`src/rtl/alu_accu_fetch.sv`:
```
// 4-bit datapath slice: program-byte fetch register, combinational ALU and
// accumulator. Operand A is the accumulator and operand B is the data bus.
`timescale 1ns/1ps
module alu_accu_fetch (
  input  logic       clock_i,
  input  logic       reset_i,
  input  logic       fetch_en_i,
  input  logic [7:0] program_byte_i,
  input  logic       load_acc_i,
  input  logic [2:0] fun_i,
  input  logic [3:0] data_bus_i,
  output logic [3:0] instr_o,
  output logic [3:0] oprnd_o,
  output logic [3:0] accu_o,
  output logic [3:0] alu_out_o,
  output logic       carry_o,
  output logic       zero_o
);

  logic [3:0] instr_q, instr_d;
  logic [3:0] oprnd_q, oprnd_d;
  logic [3:0] accu_q,  accu_d;
  logic [4:0] res;

  // Bit 4 of the 5-bit result carries the add carry or the subtract borrow.
  always_comb begin
    res = 5'd0;
    case (fun_i)
      3'b000:  res = {1'b0, accu_q};
      3'b001:  res = {1'b0, accu_q} - {1'b0, data_bus_i};
      3'b010:  res = {1'b0, data_bus_i};
      3'b011:  res = {1'b0, accu_q} + {1'b0, data_bus_i};
      3'b100:  res = {1'b0, ~(accu_q & data_bus_i)};
      default: res = 5'd0;
    endcase
  end

  assign alu_out_o = res[3:0];
  assign carry_o   = res[4];
  assign zero_o    = (res[3:0] == 4'd0);

  always_comb begin
    instr_d = instr_q;
    oprnd_d = oprnd_q;
    accu_d  = accu_q;
    if (fetch_en_i) begin
      instr_d = program_byte_i[7:4];
      oprnd_d = program_byte_i[3:0];
    end
    if (load_acc_i) accu_d = res[3:0];
  end

  always_ff @(posedge clock_i) begin
    if (reset_i) begin
      instr_q <= 4'd0;
      oprnd_q <= 4'd0;
      accu_q  <= 4'd0;
    end else begin
      instr_q <= instr_d;
      oprnd_q <= oprnd_d;
      accu_q  <= accu_d;
    end
  end

  assign instr_o = instr_q;
  assign oprnd_o = oprnd_q;
  assign accu_o  = accu_q;

endmodule

```
`config.mk`:
```
export PLATFORM = ihp-sg13g2
export DESIGN_NAME = alu_accu_fetch
export DESIGN_NICKNAME = d
export VERILOG_FILES = /design/src/rtl/alu_accu_fetch.sv
export SDC_FILE = /design/constraint.sdc
export NUM_CORES = 1
export LEC_CHECK = 0
export ABC_AREA = 1
export BUFFER_PORTS_ARGS = -buffer_cell sg13g2_buf_1
export CAP_MARGIN = 0
export CORE_MARGIN = 20
export CORE_UTILIZATION = 38
export DETAILED_ROUTE_END_ITERATION = 10
export HOLD_SLACK_MARGIN = 0.15
export PLACE_DENSITY_LB_ADDON = 0.15
export SYNTH_ARGS = -nofsm -noshare
export SYNTH_HDL_FRONTEND = slang
export SYNTH_SLANG_ARGS = --single-unit
```
`constraint.sdc`:
```
create_clock -name clock_i -period 1.1 [get_ports clock_i]
set_input_delay 0.055 -clock clock_i [delete_from_list [all_inputs] [get_ports clock_i]]
set_output_delay 0.055 -clock clock_i [all_outputs]
set_load 0.005 [all_outputs]
```
Yosys cells after proc, flatten, opt, wreduce, memory -nomap -nowiden

Index checks and enable logic that the tools add are counted.

Register bits after elaboration: 12
Input port bits: 19
Output and inout bits: 18

Add/sub/neg operators: 2
Equal/unequal tests: 4
Mux-type cells: 1
Bitwise operators: 2
Reduce and logical (&&, ||, !) cells: 2

Operators by type and width:

| kind                                           | count |
|---|---|
| case mux 5 bit (5 select lines)                | 1 |
| == test 3 x 2 -> 1 bit (second input constant) | 2 |
| adder 4 x 4 -> 5 bit                           | 1 |
| subtractor 4 x 4 -> 5 bit                      | 1 |
| AND 4 bit                                      | 1 |
| logical NOT 4 bit                              | 1 |
| NOT 4 bit                                      | 1 |
| == test 3 x 1 -> 1 bit (second input constant) | 1 |
| == test 3 bit (second input constant)          | 1 |
| logical NOT 3 bit                              | 1 |

Longest topological paths before layout

Gate-level depths: netlist of the first run.

Word-level depth: 4
Mapped depth: 14

Worst setup path before layout of the first run

Ideal clock, no wire load.

Path kind: input -> register
From: in fun_i[2]
To: reg accu_q[3] (netlist: accu_o[3])
Data arrival time: 0.923 ns
Required time: 0.982 ns
Path slack: 0.059 ns
Cell stages on the path: 12
Buffers on the path: 0
Cell sequence: inv_4 > nand3_1 > o21ai_1 > xor2_1 > nand2_1 > and2_1 > nor3_2 > nor2b_2 > nand2_2 > nand2_2 > nor2b_2 > nor2b_2

Longest elaborated chain between the ends: 2
Elaborated cells on any way between the ends: 6
Those cells by class: 4 x eq/ne; 1 x mux; 1 x reduce/logical

Ends and longest elaborated chain:

| item                                        | line | text |
|---|---|---|
| start, declared                             | 10   | `input logic [2:0] fun_i,` |
| == test 3 bit, or another cell as far along | 28   | `case (fun_i)` |
| case mux 5 bit (5 select lines) (*)         | 28   |  |
| via alu_out_o[3]                            | 15   | `output logic [3:0] alu_out_o,` |
| end signal, assigned                        | 61   | `accu_q <= accu_d;` |
| end, declared                               | 22   | `logic [3:0] accu_q, accu_d;` |

Mark *: on every way through the listed nets, which the timed path passes. The rest lies on a longest branch.
A chain may end at the register's enable or synchronous reset.

Worst setup path in the final report of the first run

From: in fun_i[2]
To: out zero_o

Longest elaborated chain between the ends: 3
Elaborated cells on any way between the ends: 7
Those cells by class: 4 x eq/ne; 1 x mux; 2 x reduce/logical

Ends and longest elaborated chain:

| item                                        | line | text |
|---|---|---|
| == test 3 bit, or another cell as far along | 28   |  |
| case mux 5 bit (5 select lines) (*)         | 28   |  |
| logical NOT 4 bit (*)                       | 40   | `assign zero_o = (res[3:0] == 4'd0);` |
| end, declared                               | 17   | `output logic zero_o` |

Every way passes the cells marked *; elsewhere a longest branch is shown, timed or not.

==> qor.csv, run 1 <==
stage,metric,value,unit
routing,Avg Vias per Cell,4.59,
pwr,Peak VDD IR,6.13,mV
setup_path,CP max FO,4,
layout,post-route cell area,2440,um2
pwr,part of the power in combinational logic,0.269,
sta,setup_tns,-262,ps
synth,fraction of synthesized cell area in xor and xnor cells,0.0373,
pwr,Int Power,820,uW
routing,Routed Antenna Nets,0,
placement,post-DP HPWL,2920,um
sta,ratio of final minimum period to clock period,1.08,
outcome,failing checks,negative setup slack,
routing,post-DR wirelength/cell,17.2,um
setup_path,CP max stage cell,xor2_1,
sta,clk_skew,0.0592,ps
setup_path,cells along the critical path,buf_16 > inv_8 > nand3_1 > buf_2 > o21ai_1 > xor2_1 > nand2_1 > and2_1 > nor3_2 > nor2b_2 > nand2_2 > nand2_2 > nor3_2 > buf_2,
routing,Pre-Repair DR Iteration Count,4,
die,Ports,37,
clock_tree,CTS root buffer,buf_2,
pwr,part of the power in the clock network,0.130,
setup_path,CP endpoint kind,output pin,
sta,Slew @ Worst Pin,259,ps
run,max-cap viol count,0,
clock_tree,CTS HTree Levels,1,
die,Initial Util,0.406,
synth,Synth cell types,24,
pwr,Pwr Total,1050,uW
synth,register bit total from synthesis,12,
placement,port buffer count,36,
grt,first-pass GRT wire length,5770,um
pwr,sw power,232,uW
layout,fill count,216,
sta,Max Freq,839,MHz
synth,Mapped Cells,121,
grt,total gr overflow,0,
clock_tree,clock latency on the worst-skew pair,160,ps
layout,area grow syn2layout,56.9,%
grt,largest net degree at the start of global routing,9,
synth,Yosys Warn Count,1,
synth,post-synthesis mux area share,0,
sta,Slew HR,0.897,
sta,Setup Viol. Count Final,4,
die,die width,104,um
sta,max-fanout violation count,0,
setup_path,CP Data Required Time,1040,ps
layout,layout cell share with drive strength beyond 1,0.195,
sta,Tmin final,1190,ps
min_path,Tightest Hold Check Type,in2reg,
grt,initial antenna violation count,0,
layout,Final #Nets,236,
clock_tree,clk buf depth,2,
sta,final setup margin,-92.2,ps
synth,"top cells by area, synth","dfrbpq_1 (38%), o21ai_1 (11%), a21oi_1 (9.3%)",
setup_path,Worst EP arrival,1140,ps
placement,GP Congestion,0.505,
synth,Synth Area per Inst,12.9,um2
routing,Vias,986,
die,core area,3830,um2
setup_path,Setup Crit Path Kind,in2out,
clock_tree,CTS clock-pin slew for the worst setup and hold paths,60,ps
die,Cell Rows,16,
pwr,part of the power in registers,0.601,
synth,post-synthesis sequential area ratio,0.378,
clock_tree,Clock Sinks,12,
synth,Compound-Gate Fraction of Synth Area,0.243,
clock_tree,CTS Buf Count,3,
synth,simple logic cell fraction of the synthesized area,0.239,
die,Die Y,104,um
die,Die ar.,10800,um2
setup_path,Critical Path Max Stage Delay,150,ps
routing,DRT iter0 DRCs,22,
sta,hold_ws,203,ps
grt,GRT Overall Usage,0.0477,
clock_tree,CTS tree,built,
synth,Yosys top cell area share,0.378,
routing,WL final,3700,um
outcome,outcome,"complete, but fails checks",
pwr,switch share,0.220,
synth,largest family of logic cells by synthesized area,compound AO/OA/AOI/OAI gates,
placement,area of placed instances,2060,um2
pwr,Cell Pwr Density,431,nW/um2
sta,final hold viol count,0,
pwr,Leak,0.0998,uW
die,TAP cells,0,
layout,diode count,0,
setup_path,critical path launch point type,input pin,
layout,multi-input logic area,844,um2
synth,"area leader, netlist",dfrbpq_1,
synth,synthesized cell area,1550,um2
placement,dpl ws,-89.2,ps
sta,RSZ-0062 raised after global routing,true,
sta,Final Slew Violations,0,
layout,register area,590,um2
grt,vias in the first global route,1000,
setup_path,FF-to-FF setup slack,80,ps
routing,DRC viols,0,
-- sequential cells by signal (all words and copies together), names as in the netlist --
register  cells
accu_o        4
instr_o       4
oprnd_o       4
-- power groups by stage --
stage / sequential [uW] / combinational (uW) / clock, uW
6_report: 632 / 283 / 137
3_3_place_gp: 641 / 223 / 0
4_1_cts: 632 / 277 / 145
2_1_floorplan: 642 / 126 / 0
3_5_place_dp: 642 / 227 / 0
5_1_grt: 633 / 314 / 155
-- layout by cell type (no fill, tap or decap), types with 3 or more instances in the layout --
cell type,synthesis,final
tiehi,1,12
nor2_2,1,3
nand2_1,11,5
nand2_2,5,11
dfrbpq_1,12,11
nor3_2,2,3
buf_2,0,12
inv_1,22,18
dlygate4sd3_1,0,10
o21ai_1,18,18
nor2b_2,4,4
nand3_1,3,3
a221oi_1,3,3
inv_2,0,4
buf_1,3,63
a21oi_1,16,16
-- stage by stage --
step,cells,util
after floorplan,132,-
after CTS,216,0.629
final,215,0.637
after global placement,191,0.538
after detailed placement,191,0.538
after global routing,215,0.637
-- Yosys cell counts --
master,instances
nand2b_2,1
nor3_2,2
xnor2_1,2
nand2_2,5
nor2b_1,1
o21ai_1,18
nand2_1,11
tiehi,1
a21oi_1,16
and2_1,2
a21oi_2,1
nand3_1,3
dfrbpq_1,12
a22oi_1,1
nor2b_2,4
nor2_2,1
nor3_1,3
inv_1,22
xor2_1,2
a221oi_1,3
buf_1,3
nand2b_1,2
inv_4,1
nor2_1,4
-- final timing paths --
| path | from | to | cells past startpoint |
|---|---|---|---|
| worst min-delay path | fetch_en_i | oprnd_o[2] | 3 |
| worst max-delay path | fun_i[2] | zero_o | 14 |
| worst max register to register | accu_o[0] | accu_o[2] | 10 |
| worst min register to register | oprnd_o[0] | oprnd_o[0] | 2 |
-- final cells by class --
class,instances,share of cell area
Clock buffer,3,0.0112
Inverter,23,0.0595
Multi-Input combinational cell,82,0.346
Sequential cell,12,0.242
Tie cell,12,0.0357
Timing Repair Buffer,83,0.306
-- cells by family (layout without fill, tap and decap cells) --
family	count (synthesis)	after routing
AND/OR/NAND/NOR	39	39
other	1	12
buffers and inverters	26	109
AO/OA/AOI/OAI	39	39
XOR/XNOR	4	4
flip-flops	12	12
-- metal layers --
metal	track usage	wire (um)	up-vias
Metal2	0.143	2320	399
Metal1	-	-	580
Metal5	0	0	-
Metal4	0	38	0
Metal3	0.0599	1340	7
-- worst max-delay path, delay by kind of cell --
kind                   cells  cell delay (ps)
AND/OR/NAND/NOR            8              560
buffers and inverters      4              290
XOR/XNOR                   1              150
AO/OA/AOI/OAI              1               80
-- what timing repair did --
action,4_1_cts,5_1_grt
setup endpoints to repair,4,8
setup buffers,12,1
pin swaps,9,6
gates cloned,0,0
hold buffers,10,0
hold endpoints to repair,12,0
resized for setup,17,10
(Power assumes the default switching activity.)
==> inputs of run 2 (changes only) <==
- GPL_TIMING_DRIVEN: not set -> 0
- RECOVER_POWER: not set -> 50
==> run 2 against run 1 <==
  * The run still ends with negative setup slack unresolved
  * Count of clock-buffer cells in the layout stayed put
  * Die area stayed put
  * Register-to-register slack worse by 20 ps
  * Critical path depth stayed put
  * Clock power hardly changed
  * Total power is 0.15% higher
  * Maximum frequency is 2.9% higher
  * Critical path type unchanged
  * Largest cell class unchanged
  * Largest power group unchanged
==> qor.csv, run 2 (synthesis results as in run 1) <==
stage,metric,value,unit
routing,Routed Antenna Nets,0,
setup_path,CP max FO,5,
die,Die Y,104,um
setup_path,CP Data Required Time,1040,ps
layout,"most common cell after layout, fill and taps aside",buf_1,
clock_tree,CTS tree,built,
layout,layout cell share with drive strength beyond 1,0.201,
routing,DRT iter0 DRCs,51,
sta,ratio of final minimum period to clock period,1.05,
routing,post-DR wirelength/cell,19.5,um
setup_path,Worst EP arrival,1100,ps
clock_tree,CTS HTree Levels,1,
clock_tree,CTS Buf Count,3,
layout,most frequent cells in the layout,"buf_1 (46), inv_1 (19), o21ai_1 (18), a21oi_1 (16), nand2_2 (13)",
clock_tree,Clock Sinks,12,
layout,diode count,0,
setup_path,critical path launch point type,input pin,
layout,post-layout util,0.622,
outcome,outcome,"complete, but fails checks",
die,die width,104,um
routing,WL final,3880,um
setup_path,CP endpoint kind,output pin,
die,Die ar.,10800,um2
sta,final setup margin,-58.8,ps
pwr,Peak VDD IR,5.08,mV
grt,initial antenna violation count,0,
die,Ports,37,
min_path,Tightest Hold Check Type,in2reg,
pwr,Cell Pwr Density,442,nW/um2
grt,largest net degree at the start of global routing,9,
outcome,failing checks,negative setup slack,
sta,max-fanout violation count,0,
sta,hold_ws,180,ps
clock_tree,CTS root buffer,buf_2,
layout,post-route cell area,2380,um2
placement,port buffer count,35,
routing,Pre-Repair DR Iteration Count,4,
sta,Slew @ Worst Pin,301,ps
setup_path,Setup Crit Path Kind,in2out,
run,max-cap viol count,0,
grt,vias in the first global route,997,
sta,Setup Viol. Count Final,2,
pwr,Leak,0.102,uW
layout,Final #Nets,220,
die,TAP cells,0,
sta,Final Slew Violations,0,
die,core area,3830,um2
grt,GRT Overall Usage,0.0514,
die,Initial Util,0.406,
grt,total gr overflow,0,
routing,DRC viols,0,
sta,Tmin final,1160,ps
placement,area of placed instances,1900,um2
clock_tree,CTS clock-pin slew for the worst setup and hold paths,70,ps
sta,RSZ-0062 raised after global routing,true,
routing,Vias,1014,
layout,area grow syn2layout,53.2,%
sta,final hold viol count,0,
sta,Slew HR,0.880,
clock_tree,clk buf depth,2,
die,Cell Rows,16,
routing,Avg Vias per Cell,5.10,
pwr,Pwr Total,1050,uW
sta,Max Freq,863,MHz
placement,GP Congestion,0.508,
placement,post-DP HPWL,2970,um
grt,first-pass GRT wire length,6170,um
sta,clk_skew,0.753,ps
clock_tree,clock latency on the worst-skew pair,160,ps
[run 2: area by class of cell]
class / instances / area (um2)
timing repair buffer: 64 / 673
tie: 12 / 87.1
inverter: 23 / 147
clock buffer: 3 / 27.2
buffer: 3 / 21.8
sequential: 12 / 590
fill: 236 / 1450
multi-input combinational: 82 / 836
[run 2: report_power, final]
part           internal (uW)  total (uW)  switching, uW
Combinational            144         280            136
Sequential               619         633           13.9
Clock                   54.6         140           85.3
[run 2: repair_timing]
| item | 4_1_cts | 5_1_grt |
|---|---|---|
| gates resized for setup | 19 | 12 |
| endpoints found under the hold margin | 11 | 0 |
| setup buffers | 9 | 7 |
| pin swaps | 8 | 11 |
| hold buffers | 11 | 0 |
| endpoints found under the setup margin | 5 | 6 |
[run 2: metrics by stage]
| stage | TNS (ps) | cells | setup WS (ps) |
|---|---|---|---|
| after detailed placement | -1040 | 169 | -214 |
| after CTS | -116 | 192 | -72.6 |
| after global placement | -716 | 167 | -166 |
| after floorplan | 0 | 132 | 58.7 |
| after global routing | -500 | 199 | -163 |
| final | -117 | 199 | -58.8 |
[run 2: worst max-delay path, cell delays in order]
cell and delay (ps):
buf_4 90, inv_4 30, nand2_2 40, buf_2 80
nand2_2 50, nand2b_2 40, nand2_2 60, xnor2_1 110
nor2b_2 120, o21ai_1 90, nand2_1 80, xor2_1 100
nor2_1 70, buf_2 80
[run 2: routing by layer]
metal / GRT usage / share of wire / wire length (um) / vias up
Metal1: - / - / - / 550
Metal2: 0.154 / 0.60 / 2330 / 441
Metal3: 0.0639 / 0.37 / 1440 / 23
Metal4: 0 / 0.031 / 119 / 0
Metal5: 0 / 0 / 0 / -
[run 2: path summary, 6_finish.rpt]
kind | startpoint | end | slack, ps | cells past startpoint
setup / recovery | data_bus_i[0] | carry_o | -60 | 14
setup reg to reg | accu_o[2] | accu_o[3] | 60 | 9
hold reg to reg | instr_o[0] | instr_o[0] | 330 | 2
hold / removal | fetch_en_i | instr_o[0] | 180 | 3
==> inputs of run 3 (changes only) <==
- CORE_AREA: not set -> 20 20 83 86
- CORE_MARGIN: 20 -> not set
- CORE_UTILIZATION: 38 -> not set
- DIE_AREA: not set -> 0 0 103 106
==> run 3 against run 2 <==
  * The flow still finishes with violations (negative setup slack)
  * Total power up 1.5%
  * Maximum frequency fell by 5.8%
  * Sequential share of layout area down 0.46 points
  * Critical endpoint unchanged
  * Highest routed layer unchanged
==> qor.csv, run 3 (synthesis results as in run 1) <==
stage,metric,value,unit
grt,Top Usage Layer GRT,Metal2,
layout,post-route cell area,2430,um2
pwr,Leak,0.100,uW
layout,fill count,201,
sta,Slew @ Worst Pin,278,ps
setup_path,cells along the critical path,buf_16 > inv_8 > nand3_1 > buf_4 > buf_1 > nand3_1 > nand2_2 > xnor2_1 > nor2b_2 > o21ai_1 > nand2_1 > xor2_1 > nor2_1 > buf_1,
run,max-cap viol count,0,
placement,port buffer count,35,
grt,first-pass GRT wire length,6310,um
sta,max-fanout violation count,0,
die,Die Y,106,um
sta,Tmin final,1230,ps
setup_path,CP max stage cell,nor2b_2,
clock_tree,Clock Sinks,12,
sta,final hold viol count,0,
die,Cell Rows,16,
die,Ports,37,
placement,area of placed instances,1900,um2
outcome,outcome,"complete, but fails checks",
sta,clk_skew,0.218,ps
pwr,sw power,242,uW
routing,post-DR wirelength/cell,19.5,um
sta,Setup Viol. Count Final,5,
sta,final setup margin,-130,ps
min_path,Tightest Hold Check Type,in2reg,
layout,diode count,0,
sta,Final Slew Violations,0,
clock_tree,clock latency on the worst-skew pair,170,ps
layout,area grow syn2layout,56.6,%
pwr,Int Power,826,uW
grt,GR Metal2 Demand/Resource,0.145,
clock_tree,CTS Buf Count,3,
layout,register area,591,um2
pwr,Peak VDD IR,4.73,mV
routing,Metal4 WL,136,um
routing,DRC viols,0,
setup_path,CP Data Required Time,1040,ps
setup_path,Critical Path Max Stage Delay,120,ps
grt,GRT Overall Usage,0.0527,
routing,Pre-Repair DR Iteration Count,4,
grt,total gr overflow,0,
sta,Slew HR,0.889,
routing,Detail Route Metal3 WL,1670,um
routing,Vias,1038,
layout,multi-input logic area,838,um2
grt,vias in the first global route,1063,
layout,Final #Nets,226,
grt,initial antenna violation count,0,
die,die width,103,um
sta,RSZ-0062 raised after global routing,true,
pwr,part of the power in the clock network,0.135,
setup_path,CP max FO,6,
pwr,Pwr Total,1070,uW
die,Initial Util,0.412,
layout,most frequent cells in the layout,"buf_1 (53), inv_1 (20), o21ai_1 (18), a21oi_1 (16), tiehi (12)",
sta,ratio of final minimum period to clock period,1.12,
die,core area,3770,um2
setup_path,critical path launch point type,input pin,
outcome,failing checks,negative setup slack,
routing,Metal2 Wirelength,2190,um
grt,Metal3 GRT Util,0.0764,
pwr,switch share,0.227,
sta,Max Freq,813,MHz
pwr,Cell Pwr Density,439,nW/um2
grt,largest net degree at the start of global routing,9,
setup_path,CP endpoint kind,output pin,
clock_tree,CTS root buffer,buf_2,
clock_tree,CTS tree,built,
placement,GP Congestion,0.544,
clock_tree,clk buf depth,2,
setup_path,length in cells of the worst reg-to-reg path,9,
routing,DRT iter0 DRCs,49,
routing,Routed Antenna Nets,0,
layout,layout cell share with drive strength beyond 1,0.195,
clock_tree,CTS HTree Levels,1,
routing,WL final,3990,um
min_path,WHS Path Cells,3,
die,Die ar.,10900,um2
layout,"most common cell after layout, fill and taps aside",buf_1,
grt,Metal4 Use GR,0,
clock_tree,CTS clock-pin slew for the worst setup and hold paths,70,ps
setup_path,Setup Crit Path Kind,in2out,
placement,post-DP HPWL,3010,um
pwr,part of the power in combinational logic,0.273,
die,TAP cells,0,
setup_path,Worst EP arrival,1170,ps
routing,Avg Vias per Cell,5.06,
pwr,part of the power in registers,0.592,
==> run 3: area by class of cell <==
type                            instances  share of cell area
Multi-Input combinational cell         82               0.344
Tie cell                               12              0.0358
Timing Repair Buffer                   70               0.297
Inverter                               23              0.0596
Clock buffer                            3              0.0112
Buffer                                  3             0.00894
Sequential cell                        12               0.243
==> run 3: path summary, 6_finish.rpt <==
path,end,startpoint,slack [ps]
worst min register to register,instr_o[3],instr_o[3],330
worst max-delay path,carry_o,fun_i[2],-130
worst max register to register,accu_o[3],accu_o[2],50
worst min-delay path,instr_o[3],fetch_en_i,170
==> run 3: critical path: cells and delay by family <==
| kind | cells | cell delay [ps] |
|---|---|---|
| simple gates | 6 | 470 |
| buf+inv | 5 | 340 |
| xor+xnor | 2 | 220 |
| compound gates | 1 | 100 |
==> run 3: routing by layer <==
| layer | vias up | share of wire |
|---|---|---|
| Metal5 | - | 0 |
| Metal1 | 559 | - |
| Metal4 | 0 | 0.034 |
| Metal3 | 32 | 0.42 |
| Metal2 | 447 | 0.55 |
==> run 3: repair_timing <==
| action | 4_1_cts | 5_1_grt |
|---|---|---|
| hold buffers | 11 | 0 |
| gates resized for setup | 26 | 6 |
| setup buffers | 20 | 4 |
| setup endpoints to repair | 5 | 7 |
| endpoints found under the hold margin | 11 | 0 |
| pin swaps | 9 | 8 |
==> run 3: stage by stage <==
| step | utilization | TNS, ps | cells | worst slack (ps) | hold slack [ps] |
|---|---|---|---|---|---|
| final | 0.645 | -471 | 205 | -130 | 172 |
| after global routing | 0.645 | -1070 | 205 | -246 | 180 |
| after CTS | 0.635 | -193 | 203 | -71.2 | 167 |
| after detailed placement | 0.504 | -1110 | 169 | -225 | 221 |
| after global placement | 0.500 | -762 | 167 | -178 | 212 |
| after floorplan | - | 0 | 132 | 58.7 | 131 |
==> run 3: power groups by stage <==
stage / clock network (uW) / registers [uW] / logic [uW]
finish: 144 / 633 / 292
global route: 164 / 633 / 324
CTS: 148 / 634 / 280
detailed placement: 0 / 644 / 205
global placement: 0 / 643 / 197
floorplan: 0 / 642 / 126
